--- src/rtl/alu_ctrl_pkg.sv ---
// alu_ctrl_pkg: shared encodings for the EX-stage ALU control
// and its sequenced multiplier.
package alu_ctrl_pkg;

   typedef enum logic [2:0] {
      ALU_ADD = 3'b000,
      ALU_SUB = 3'b001,
      ALU_AND = 3'b010,
      ALU_OR  = 3'b011,
      ALU_MUL = 3'b100,
      ALU_NOP = 3'b101
   } alu_ctrl_e;

   localparam logic [1:0] ALUOP_FUNCT = 2'b00;
   localparam logic [1:0] ALUOP_ADD   = 2'b01;
   localparam logic [1:0] ALUOP_OR    = 2'b10;
   localparam logic [1:0] ALUOP_SUB   = 2'b11;

   localparam logic [5:0] FUNCT_ADD  = 6'b100000;
   localparam logic [5:0] FUNCT_SUB  = 6'b100010;
   localparam logic [5:0] FUNCT_AND  = 6'b100100;
   localparam logic [5:0] FUNCT_OR   = 6'b100101;
   localparam logic [5:0] FUNCT_MUL  = 6'b011000;
   localparam logic [5:0] FUNCT_MULU = 6'b011001;

   typedef enum logic [1:0] {
      ST_IDLE,
      ST_MUL,
      ST_DONE
   } mul_state_e;

   function automatic logic is_mul_funct(input logic [5:0] f);
      return (f == FUNCT_MUL) || (f == FUNCT_MULU);
   endfunction

endpackage

--- src/rtl/alu_ctrl_mul_seq_if.sv ---
// alu_ctrl_mul_seq_if: EX-stage bundle between the ID/EX register,
// the ALU control/multiplier and the hazard unit.
interface alu_ctrl_mul_seq_if #(
   parameter int WIDTH = 32
);
   logic               valid_i;
   logic               flush_i;
   logic [5:0]         funct_i;
   logic [1:0]         ALUOp_i;
   logic [WIDTH-1:0]   opA_i;
   logic [WIDTH-1:0]   opB_i;
   logic [2:0]         ALUCtrl_o;
   logic               stall_o;
   logic               done_o;
   logic [2*WIDTH-1:0] prod_o;

   modport master (
      output valid_i, flush_i, funct_i, ALUOp_i, opA_i, opB_i,
      input  ALUCtrl_o, stall_o, done_o, prod_o
   );

   modport slave (
      input  valid_i, flush_i, funct_i, ALUOp_i, opA_i, opB_i,
      output ALUCtrl_o, stall_o, done_o, prod_o
   );
endinterface

--- src/rtl/mul_iter_core.sv ---
// mul_iter_core: shift-add multiplier datapath retiring
// BITS_PER_CYCLE multiplier bits per step.
module mul_iter_core
   import alu_ctrl_pkg::*;
#(
   parameter int WIDTH          = 32,
   parameter int BITS_PER_CYCLE = 1
) (
   input  logic               clk_i,
   input  logic               rst_i,
   input  logic               start_i,
   input  logic               step_i,
   input  logic               flush_i,
   input  logic [WIDTH-1:0]   mcand_i,
   input  logic [WIDTH-1:0]   mplier_i,
   output logic               last_o,
   output logic [2*WIDTH-1:0] prod_nxt_o
);
   localparam int STEPS = WIDTH / BITS_PER_CYCLE;
   localparam int CNT_W = $clog2(STEPS + 1);
   localparam int HI_W  = WIDTH + BITS_PER_CYCLE;
   localparam int ACC_W = 2 * WIDTH + BITS_PER_CYCLE;

   logic [ACC_W-1:0] acc_q, acc_d;
   logic [WIDTH-1:0] mcand_q, mcand_d;
   logic [CNT_W-1:0] cnt_q, cnt_d;
   logic [HI_W-1:0]  sum;

   // Upper part accumulates, lower part holds the unretired multiplier.
   always_comb begin
      sum = acc_q[ACC_W-1:WIDTH]
          + HI_W'(mcand_q) * HI_W'(acc_q[BITS_PER_CYCLE-1:0]);
      prod_nxt_o = {sum, acc_q[WIDTH-1:BITS_PER_CYCLE]};
   end

   always_comb begin
      acc_d   = acc_q;
      mcand_d = mcand_q;
      cnt_d   = cnt_q;
      if (flush_i) begin
         cnt_d = '0;
      end else if (start_i) begin
         acc_d   = {{HI_W{1'b0}}, mplier_i};
         mcand_d = mcand_i;
         cnt_d   = '0;
      end else if (step_i) begin
         acc_d = {{BITS_PER_CYCLE{1'b0}}, prod_nxt_o};
         cnt_d = cnt_q + CNT_W'(1);
      end
   end

   assign last_o = (cnt_q == CNT_W'(STEPS - 1));

   always_ff @(posedge clk_i) begin
      if (rst_i) begin
         acc_q   <= '0;
         mcand_q <= '0;
         cnt_q   <= '0;
      end else begin
         acc_q   <= acc_d;
         mcand_q <= mcand_d;
         cnt_q   <= cnt_d;
      end
   end

endmodule

--- src/rtl/alu_ctrl_mul_seq.sv ---
// alu_ctrl_mul_seq: ALUCtrl decode plus sequenced multiplier with stall.
// Define ALU_CTRL_SIGNED_MUL_EN to make funct 011000 a signed multiply.
module alu_ctrl_mul_seq
   import alu_ctrl_pkg::*;
#(
   parameter int WIDTH          = 32,
   parameter int BITS_PER_CYCLE = 1
) (
   input  logic              clk_i,
   input  logic              rst_i,
   alu_ctrl_mul_seq_if.slave bus
);
   localparam int PW = 2 * WIDTH;

   alu_ctrl_e        alu_ctrl;
   logic             is_mul;
   mul_state_e       state_q, state_d;
   logic             done_q, done_d;
   logic [PW-1:0]    prod_q, prod_d;
   logic             core_start, core_step, core_flush, core_last;
   logic [WIDTH-1:0] mcand, mplier;
   logic [PW-1:0]    core_prod, prod_fix;

   always_comb begin
      alu_ctrl = ALU_NOP;
      unique case (bus.ALUOp_i)
         ALUOP_ADD: alu_ctrl = ALU_ADD;
         ALUOP_OR:  alu_ctrl = ALU_OR;
         ALUOP_SUB: alu_ctrl = ALU_SUB;
         default: begin
            unique case (1'b1)
               bus.funct_i == FUNCT_ADD:  alu_ctrl = ALU_ADD;
               bus.funct_i == FUNCT_SUB:  alu_ctrl = ALU_SUB;
               bus.funct_i == FUNCT_AND:  alu_ctrl = ALU_AND;
               bus.funct_i == FUNCT_OR:   alu_ctrl = ALU_OR;
               is_mul_funct(bus.funct_i): alu_ctrl = ALU_MUL;
               default:                   alu_ctrl = ALU_NOP;
            endcase
         end
      endcase
   end

   assign is_mul = bus.valid_i
                 & (bus.ALUOp_i == ALUOP_FUNCT)
                 & is_mul_funct(bus.funct_i);

`ifdef ALU_CTRL_SIGNED_MUL_EN
   logic sgn_op, neg_q, neg_d;

   // Core works on magnitudes; the sign is reapplied at completion.
   always_comb begin
      sgn_op = (bus.funct_i == FUNCT_MUL);
      mcand  = (sgn_op && bus.opA_i[WIDTH-1]) ? -bus.opA_i : bus.opA_i;
      mplier = (sgn_op && bus.opB_i[WIDTH-1]) ? -bus.opB_i : bus.opB_i;
      neg_d  = neg_q;
      if (core_start)
         neg_d = sgn_op & (bus.opA_i[WIDTH-1] ^ bus.opB_i[WIDTH-1]);
      prod_fix = neg_q ? -core_prod : core_prod;
   end

   always_ff @(posedge clk_i) begin
      if (rst_i) neg_q <= 1'b0;
      else       neg_q <= neg_d;
   end
`else
   always_comb begin
      mcand    = bus.opA_i;
      mplier   = bus.opB_i;
      prod_fix = core_prod;
   end
`endif

   // Flush outranks both acceptance and completion.
   always_comb begin
      state_d    = state_q;
      done_d     = 1'b0;
      prod_d     = prod_q;
      core_start = 1'b0;
      core_step  = 1'b0;
      core_flush = 1'b0;
      unique case (state_q)
         ST_IDLE: begin
            if (is_mul && !bus.flush_i) begin
               core_start = 1'b1;
               state_d    = ST_MUL;
            end
         end
         ST_MUL: begin
            if (bus.flush_i) begin
               core_flush = 1'b1;
               state_d    = ST_IDLE;
            end else begin
               core_step = 1'b1;
               if (core_last) begin
                  state_d = ST_DONE;
                  done_d  = 1'b1;
                  prod_d  = prod_fix;
               end
            end
         end
         ST_DONE: state_d = ST_IDLE;
         default: state_d = ST_IDLE;
      endcase
   end

   always_ff @(posedge clk_i) begin
      if (rst_i) begin
         state_q <= ST_IDLE;
         done_q  <= 1'b0;
         prod_q  <= '0;
      end else begin
         state_q <= state_d;
         done_q  <= done_d;
         prod_q  <= prod_d;
      end
   end

   mul_iter_core #(
      .WIDTH          (WIDTH),
      .BITS_PER_CYCLE (BITS_PER_CYCLE)
   ) u_core (
      .clk_i      (clk_i),
      .rst_i      (rst_i),
      .start_i    (core_start),
      .step_i     (core_step),
      .flush_i    (core_flush),
      .mcand_i    (mcand),
      .mplier_i   (mplier),
      .last_o     (core_last),
      .prod_nxt_o (core_prod)
   );

   assign bus.ALUCtrl_o = alu_ctrl;
   assign bus.stall_o   = ~rst_i & ((state_q == ST_MUL)
                        | ((state_q == ST_IDLE) & is_mul));
   assign bus.done_o    = done_q;
   assign bus.prod_o    = prod_q;

endmodule
--- src/flat_wrapper.sv ---
// flat-port wrapper written by rule: the top's interface ports become plain ports
module alu_ctrl_mul_seq_flat import alu_ctrl_pkg::*;
#(
   parameter int WIDTH          = 32,
   parameter int BITS_PER_CYCLE = 1
)
  (clk_i, rst_i, bus_valid_i, bus_flush_i, bus_funct_i, bus_ALUOp_i, bus_opA_i, bus_opB_i, bus_ALUCtrl_o, bus_stall_o, bus_done_o, bus_prod_o);
  alu_ctrl_mul_seq_if #(.WIDTH(WIDTH)) bus_i ();
  input  logic clk_i;
  input  logic rst_i;
  input wire logic [$bits(bus_i.valid_i)-1:0] bus_valid_i;
  input wire logic [$bits(bus_i.flush_i)-1:0] bus_flush_i;
  input wire logic [$bits(bus_i.funct_i)-1:0] bus_funct_i;
  input wire logic [$bits(bus_i.ALUOp_i)-1:0] bus_ALUOp_i;
  input wire logic [$bits(bus_i.opA_i)-1:0] bus_opA_i;
  input wire logic [$bits(bus_i.opB_i)-1:0] bus_opB_i;
  output wire logic [$bits(bus_i.ALUCtrl_o)-1:0] bus_ALUCtrl_o;
  output wire logic [$bits(bus_i.stall_o)-1:0] bus_stall_o;
  output wire logic [$bits(bus_i.done_o)-1:0] bus_done_o;
  output wire logic [$bits(bus_i.prod_o)-1:0] bus_prod_o;
  assign bus_i.valid_i = bus_valid_i;
  assign bus_i.flush_i = bus_flush_i;
  assign bus_i.funct_i = bus_funct_i;
  assign bus_i.ALUOp_i = bus_ALUOp_i;
  assign bus_i.opA_i = bus_opA_i;
  assign bus_i.opB_i = bus_opB_i;
  assign bus_ALUCtrl_o = bus_i.ALUCtrl_o;
  assign bus_stall_o = bus_i.stall_o;
  assign bus_done_o = bus_i.done_o;
  assign bus_prod_o = bus_i.prod_o;
  alu_ctrl_mul_seq #(.WIDTH(WIDTH), .BITS_PER_CYCLE(BITS_PER_CYCLE)) u_core (.clk_i(clk_i), .rst_i(rst_i), .bus(bus_i));
endmodule
--- config.mk ---
export PLATFORM = asap7
export DESIGN_NAME = alu_ctrl_mul_seq_flat
export DESIGN_NICKNAME = d
export VERILOG_FILES = /design/src/rtl/alu_ctrl_pkg.sv /design/src/rtl/alu_ctrl_mul_seq_if.sv /design/src/rtl/mul_iter_core.sv /design/src/rtl/alu_ctrl_mul_seq.sv /design/src/flat_wrapper.sv
export SDC_FILE = /design/constraint.sdc
export NUM_CORES = 1
export LEC_CHECK = 0
export BUFFER_PORTS_ARGS = -buffer_cell BUFx2_ASAP7_75t_R
export CAP_MARGIN = 20
export CORE_AREA = 2 2 19 19.2
export CORNER = WC
export DETAILED_ROUTE_END_ITERATION = 10
export DIE_AREA = 0 0 21 21.2
export HOLD_SLACK_MARGIN = 2.0
export PLACE_DENSITY = 0.83
export RECOVER_POWER = 100
export SLEW_MARGIN = 20
export SYNTH_ARGS = -nofsm -noshare
export SYNTH_HDL_FRONTEND = slang
export SYNTH_HIERARCHICAL = 1
export SYNTH_MINIMUM_KEEP_SIZE = 0
export SYNTH_SLANG_ARGS = --single-unit
--- constraint.sdc ---
# times in ps, capacitances in fF
create_clock -name clk_i -period 1070 [get_ports clk_i]
set_input_delay 53.5 -clock clk_i [delete_from_list [all_inputs] [get_ports clk_i]]
set_output_delay 53.5 -clock clk_i [all_outputs]
set_load 5 [all_outputs]
==> metrics, run 1 <==
Cell Pwr Density=1700 nW/µm²; DRC viols=0; CP Data Required Time=1172 ps; Crit Path Class=reg -> reg; Avg Cell Area, Syn=0.120 µm²; GP Congestion=0.582; global-route wire length before repair=5.53 mm; die span in x=between 20 and 25 µm; vias in the first global route=11000; FFs w/ async S/R, synth=0; Clock Latency Late Sink=129 ps; Post-Synthesis Cells=around 1400; final setup fails=0; clk sinks=169; Fmax=1200 MHz; crit start category=register; final std cells w/o fill=roughly 1600; switching part of the total power=0.234; # diodes=0; failing checks=slew limit; IO Count=145; area delta synth->final=5.25%; crit-path max FO=41; postcts setup bufs=0; Setup TNS=0 ps; Max Slew Vio Count=68; core area=288 µm²; combinational group share of total power=0.050; Clk pwr share=0.464; fraction of layout cells with a size suffix above 1=0.442; Starting DRT DRC Count=360; Final Hold Viols=0; synth unique cells=44; crit path capture type=register; CTS tree=done; Num CTS Buffers=17; Tmin final=around 830 ps; status=finished, violations left; vias=12100; most common cell after layout, fill and taps aside=BUFx2; Overflow after GRT=0; CP arrival=around 930 ps; clock skew=10.1 ps; MaxCap Viol Count=0; Synth Net Count=1494; largest net degree at the start of global routing=102; Ys Warns=34; mapped cell area=170 µm²; relative slew slack=-0.327; Leakage Power=between 2 and 3 µW; Seq/Total Area, Yosys=0.289; die area=445 µm²; PortBufs=roughly 140; CTS clk-pin slew, worst paths=28 ps; period utilisation layout=0.776; Net Sw Power=71.4 µW; GR Util All Layers=0.0935; Main synth FF type=DFFHQNx1; Internal Power=231 µW; H-Tree Depth=4; Final Routed Wirelength=3.51 mm; Post-DP HPWL=2.47 mm; Final ANT Viol Nets=0; Starting Density=0.593; DR WL/cell=2.21 µm; die height=21.2 µm; FP Rows=63; clock buffer depth=2; fillers=~1400; Initial DRT Pass Iterations=5; Flop pwr share=0.486; dpl cells=approximately 1500; hold crit path type=in -> reg; via-per-instance ratio=7.64; most frequent cells in the layout=256 x BUFx2, 172 x INVx1, 168 x DFFHQNx1; setup repair after global routing missed its margin=false; worst vdd ir=1.14 mV; root buffer cell=BUFx4; FF+latch count, synth=about 170; actual slew at the worst max-slew pin=425 ps; count of nets after finishing=between 1500 and 2000
-- synthesized netlist by cell type (2+ instances only) --
| cell | n | area share |
|---|---|---|
| XNOR2x2 | 53 | 0.050 |
| AND4x1 | 9 | 0.0054 |
| OR3x1 | 26 | 0.013 |
| AND5x1 | 3 | 0.0021 |
| AO21x1 | 55 | 0.028 |
| INVx1 | 172 | 0.044 |
| AO32x1 | 22 | 0.015 |
| NAND3x1 | 3 | 0.0028 |
| OR2x2 | 27 | 0.014 |
| BUFx3 | 70 | 0.036 |
| BUFx2 | 159 | 0.068 |
| XOR2x2 | 14 | 0.013 |
| OA21x2 | 34 | 0.020 |
| AOI21x1 | 18 | 0.012 |
| OA33x2 | 4 | 0.0034 |
| AO31x2 | 3 | 0.0041 |
| AND3x1 | 29 | 0.015 |
| BUFx12f | 5 | 0.0077 |
| OA31x2 | 3 | 0.0039 |
| AOI221x1 | 2 | 0.0024 |
| OAI21x1 | 11 | 0.0075 |
| BUFx6f | 7 | 0.0060 |
| AOI211x1 | 33 | 0.034 |
| AO22x1 | 20 | 0.015 |
| OA211x2 | 140 | 0.096 |
| NAND2x1 | 138 | 0.071 |
| XNOR2x1 | 11 | 0.011 |
| OR5x1 | 11 | 0.0075 |
| MAJx2 | 15 | 0.012 |
| DFFHQNx1 | 169 | 0.29 |
| AND2x2 | 53 | 0.027 |
| BUFx4f | 7 | 0.0048 |
| AOI22x1 | 5 | 0.0043 |
| OR4x1 | 18 | 0.011 |
| AO21x2 | 2 | 0.0012 |
| NOR2x1 | 45 | 0.023 |
| AO221x1 | 8 | 0.0068 |
| OAI22x1 | 7 | 0.0060 |
-- worst max-delay path: stages (launching register included) --
cell and delay, ps:
DFFHQNx3 174, BUFx2 158, OR2x2 83, OA33x2 50, AND5x1 66, AOI21x1 24
AO31x2 41, AO21x2 47, AO221x1 48, XOR2x2 52, OA211x2 37
-- power by group through the flow --
stage	clock network (µW)	registers [µW]	logic [µW]
after floorplan	0	153	6.67
after global placement	0	153	10.4
after detailed placement	0	153	10.4
after CTS	142	148	15.2
after global routing	147	148	16.0
final	141	148	15.4
-- flip-flops by register name (all words and copies together) (netlist names) --
| name | cells |
|---|---|
| u_core/u_core/cnt_q | 6 |
| u_core/state_q | 2 |
| u_core/bus.done_o | 1 |
| u_core/bus.prod_o | 64 |
| u_core/u_core/acc_q | 64 |
| u_core/u_core/mcand_q | 32 |
-- repair_timing --
| action | CTS | global route |
|---|---|---|
| hold endpoints to repair | 66 | 4 |
| hold buffers | 97 | 2 |
| resized for setup | 0 | 0 |
-- kinds of logic (layout without fill, tap and decap cells) --
family,count (synthesis),after routing,synth area share
DFF,169,169,0.289
AOI/OAI and AO/OA,370,370,0.264
adders and majority gates,16,16,0.0127
xor gates and xnor gates,78,78,0.0744
and+or+nand+nor,363,363,0.193
buffers and inverters,421,466,0.167
-- area by class of cell --
type / instances / area [µm²] / area share
Clock buffer: 20 / 4.45 / 0.0248
Clock inverter: 12 / 2.39 / 0.0133
Inverter: 173 / 7.58 / 0.0423
Multi-Input combinational cell: 827 / 92.7 / 0.517
Sequential cell: 169 / 49.3 / 0.275
Tap cell: 126 / 3.67 / 0.0205
Timing Repair Buffer: 261 / 19.3 / 0.107
-- per-stage QoR --
step,utilization,hold WS (ps),total power (µW),instance area (µm²),worst slack [ps]
global placement,0.573,89.6,164,165,319
detailed placement,0.573,90.4,164,165,310
global route,0.624,6.48,311,179,232
floorplan,-,48.5,160,170,207
CTS,0.621,2.53,305,179,306
finish,0.624,12.9,305,179,240
-- metal layers --
layer,wire length [µm],part of all wire,track usage,vias up
M5,150,0.043,0.0303,6
M1,-,-,-,4720
M3,1720,0.49,0.189,779
M2,1320,0.38,0.213,6489
M7,0,0,0,-
M6,1,0.00028,0,0
M4,318,0.091,0.0218,137
-- path summary, 6_finish.rpt --
kind         cells after the start                            startpoint                                    to  slack, ps
min reg2reg                      1  u_core/u_core/acc_q[29]$_SDFFE_PP0P_  u_core/u_core/acc_q[29]$_SDFFE_PP0P_         91
max reg2reg                     10   u_core/u_core/acc_q[0]$_SDFFE_PP0P_    u_core/bus.prod_o[60]$_SDFFE_PP0P_        240
min                              5                         bus_opB_i[15]  u_core/u_core/acc_q[15]$_SDFFE_PP0P_         13
max                             10   u_core/u_core/acc_q[0]$_SDFFE_PP0P_    u_core/bus.prod_o[60]$_SDFFE_PP0P_        240
(Power assumes the default switching activity.)
==> run 2: changes to the inputs <==
--- a/config.mk
+++ b/config.mk
@@ -5,14 +5,15 @@
 export SDC_FILE = /design/constraint.sdc
 export NUM_CORES = 1
 export LEC_CHECK = 0
+export ABC_AREA = 1
 export BUFFER_PORTS_ARGS = -buffer_cell BUFx2_ASAP7_75t_R
 export CAP_MARGIN = 20
-export CORE_AREA = 2 2 19 19.2
+export CORE_AREA = 2 2 20.2 20.4
 export CORNER = WC
 export DETAILED_ROUTE_END_ITERATION = 10
-export DIE_AREA = 0 0 21 21.2
+export DIE_AREA = 0 0 22.2 22.4
 export HOLD_SLACK_MARGIN = 2.0
-export PLACE_DENSITY = 0.83
+export PLACE_DENSITY = 0.8
 export RECOVER_POWER = 100
 export SLEW_MARGIN = 20
 export SYNTH_ARGS = -nofsm -noshare
==> constraint.sdc (replaced) <==
# times in ps, capacitances in fF
create_clock -name clk_i -period 710 [get_ports clk_i]
set_input_delay 35.5 -clock clk_i [delete_from_list [all_inputs] [get_ports clk_i]]
set_output_delay 35.5 -clock clk_i [all_outputs]
set_load 5 [all_outputs]
==> metrics, run 2 <==
status=finished, violations left; failing checks=slew limit; GR Util All Layers=0.0941; GP Congestion=0.604; Internal Power=328 µW; core area=328 µm²; period utilisation layout=0.939; Starting Density=0.547; Flop pwr share=0.499; Max Slew Vio Count=around 120; Overflow after GRT=0; crit path capture type=register; clock skew=9.71 ps; DR WL/cell=2.05 µm; clk sinks=between 150 and 200; die span in x=22.2 µm; mapped cell area=between 150 and 200 µm²; DRC viols=0; dpl cells=1696; Final Routed Wirelength=3.87 mm; FP Rows=67; CP endpoint=u_core/bus.prod_o[47]$_SDFFE_PP0P_; Starting DRT DRC Count=181; Initial DRT Pass Iterations=4; reg2reg setup slack=43 ps; die height=22.4 µm; area delta synth->final=13.0%; most common cell after layout, fill and taps aside=BUFx2; Num CTS Buffers=17; Synth Net Count=1607; Ys Warns=34; post-route setup slack=43.0 ps; reg2reg end=u_core/bus.prod_o[47]$_SDFFE_PP0P_; Net Sw Power=115 µW; # diodes=0; most frequent cells in the layout=308 x BUFx2, 247 x INVx1, 183 x NOR2x1; Avg Cell Area, Syn=0.117 µm²; IO Count=145; FF-to-FF Start=u_core/u_core/acc_q[0]$_SDFFE_PP0P_; Crit Path Class=reg -> reg; MaxCap Viol Count=0; crit-path max FO=12; Tmin final=667 ps; FFs w/ async S/R, synth=0; Post-Synthesis Cells=1530; Main synth FF type=DFFHQNx1; largest net degree at the start of global routing=60; die area=497 µm²; synth unique cells=31; global-route wire length before repair=6.17 mm; fraction of layout cells with a size suffix above 1=0.338; fillers=1672; actual slew at the worst max-slew pin=421 ps; setup repair after global routing missed its margin=false; CP Launch Point=u_core/u_core/acc_q[0]$_SDFFE_PP0P_; CP Data Required Time=about 800 ps; Cell Pwr Density=2200 nW/µm²; Leakage Power=2.85 µW; Seq/Total Area, Yosys=0.275; count of nets after finishing=approximately 1800; FF+latch count, synth=169; Clk pwr share=0.436; combinational group share of total power=0.065; vias=~13000; relative slew slack=-0.315; Synth area leaders=DFFHQNx1 27%, NOR2x1 8.9%, NAND2x1 8.7%; reg2reg path depth=13; PortBufs=144; worst vdd ir=1.38 mV; CTS tree=done; final std cells w/o fill=1888; Final Hold Viols=0; Commonest cells post-synth=247 x INVx1, 183 x NOR2x1, 178 x NAND2x1, 169 x DFFHQNx1, 108 x OAI21x1; post-cts gate resize count=0; Placement Setup Slack=between 70 and 80 ps; count leader, synth=INVx1; via-per-instance ratio=6.82; vias in the first global route=12200; Fmax=1500 MHz; CP arrival=764 ps; Setup TNS=0 ps; share of the synthesized area in the top cell type=0.275; crit start category=register; hold crit path type=in -> reg; root buffer cell=BUFx4; cts hold-fix bufs=~130; area leader, netlist=DFFHQNx1; Clock Latency Late Sink=130 ps; clock buffer depth=2; Post-DP HPWL=2.94 mm; final setup fails=0; CTS clk-pin slew, worst paths=28 ps; H-Tree Depth=4; Final ANT Viol Nets=0; postcts setup bufs=0; switching part of the total power=0.258
==> run 2: changes by cell type after synthesis, moves of 32 or more <==
| cell | delta |
|---|---|
| AOI211x1 | +35 |
| NOR2x2 | +32 |
| OA211x2 | -109 |
| NOR2x1 | +138 |
| XNOR2x2 | -53 |
| NAND2x1 | +40 |
| AOI21x1 | +83 |
| OA21x2 | +37 |
| OAI21x1 | +97 |
| BUFx3 | -66 |
| BUFx2 | -54 |
| INVx1 | +75 |
==> run 2: power by group through the flow <==
stage,registers [µW],logic [µW],clock network [µW]
after CTS,223,26.6,197
final,223,29.1,195
after global routing,222,30.5,204
after global placement,231,16.8,0
after floorplan,231,10.5,0
after detailed placement,231,16.9,0
==> run 2: per-layer routing <==
| metal | vias to the layer above | track usage | wire length [µm] |
|---|---|---|---|
| M7 | - | 0 | 0 |
| M2 | 6904 | 0.209 | 1470 |
| M4 | 120 | 0.0271 | 334 |
| M6 | 0 | 0 | 0 |
| M3 | 628 | 0.196 | 1940 |
| M5 | 0 | 0.0225 | 137 |
| M1 | 5231 | - | - |
==> run 2: cells by family after synthesis <==
family | Yosys count | share of synthesized area
and+or+nand+nor | 503 | 0.271
AOI/OAI and AO/OA | 437 | 0.292
xor gates and xnor gates | 36 | 0.0322
buffers and inverters | 383 | 0.128
DFF | 169 | 0.275
adders and majority gates | 2 | 0.00187
==> run 2: worst min-delay path by stage <==
| stage | startpoint | to | slack [ps] | cells after the start |
|---|---|---|---|---|
| finish | bus_opA_i[28] | u_core/u_core/mcand_q[28]$_SDFFE_PP0P_ | 9 | 4 |
| global route | bus_opA_i[29] | u_core/u_core/mcand_q[29]$_SDFFE_PP0P_ | 2 | 4 |
| CTS | bus_opA_i[20] | u_core/u_core/mcand_q[20]$_SDFFE_PP0P_ | 2 | 4 |
| detailed placement | u_core/bus.prod_o[16]$_SDFFE_PP0P_ | u_core/bus.prod_o[16]$_SDFFE_PP0P_ | 85 | 1 |
| global placement | bus_opA_i[31] | u_core/u_core/mcand_q[31]$_SDFFE_PP0P_ | 85 | 2 |
| floorplan | bus_opA_i[31] | u_core/u_core/mcand_q[31]$_SDFFE_PP0P_ | 53 | 1 |
==> run 2: through the flow <==
stage | cell area [µm²] | util | hold slack [ps] | power [µW]
floorplan | 179 | - | 52.6 | 241
global placement | 184 | 0.561 | 85.1 | 248
detailed placement | 184 | 0.561 | 84.6 | 248
CTS | 201 | 0.611 | 2.03 | 446
global route | 203 | 0.618 | 2.23 | 457
finish | 203 | 0.618 | 8.87 | 446
==> run 2: layout make-up <==
cell class                 count  area [µm²]  area share
multi-input combinational    978         107       0.529
sequential                   169        49.3       0.243
timing repair buffer         322        24.4       0.121
inverter                     253        11.2      0.0552
tap                          134        3.91      0.0193
clock buffer                  17        3.37      0.0166
clock inverter                15        3.35      0.0165
==> run 2: worst max-delay path, stage by stage, from the launching register on <==
cell and delay (ps):
DFFHQNx3 115, BUFx6f 46, BUFx3 54, NOR2x1 34, XOR2x2 56, NAND2x1 32, NOR2x1 44, NAND2x1 36
AOI21x1 33, INVx1 35, NAND2x1 30, XOR2x2 64, NOR2x1 22, AOI211x1 29
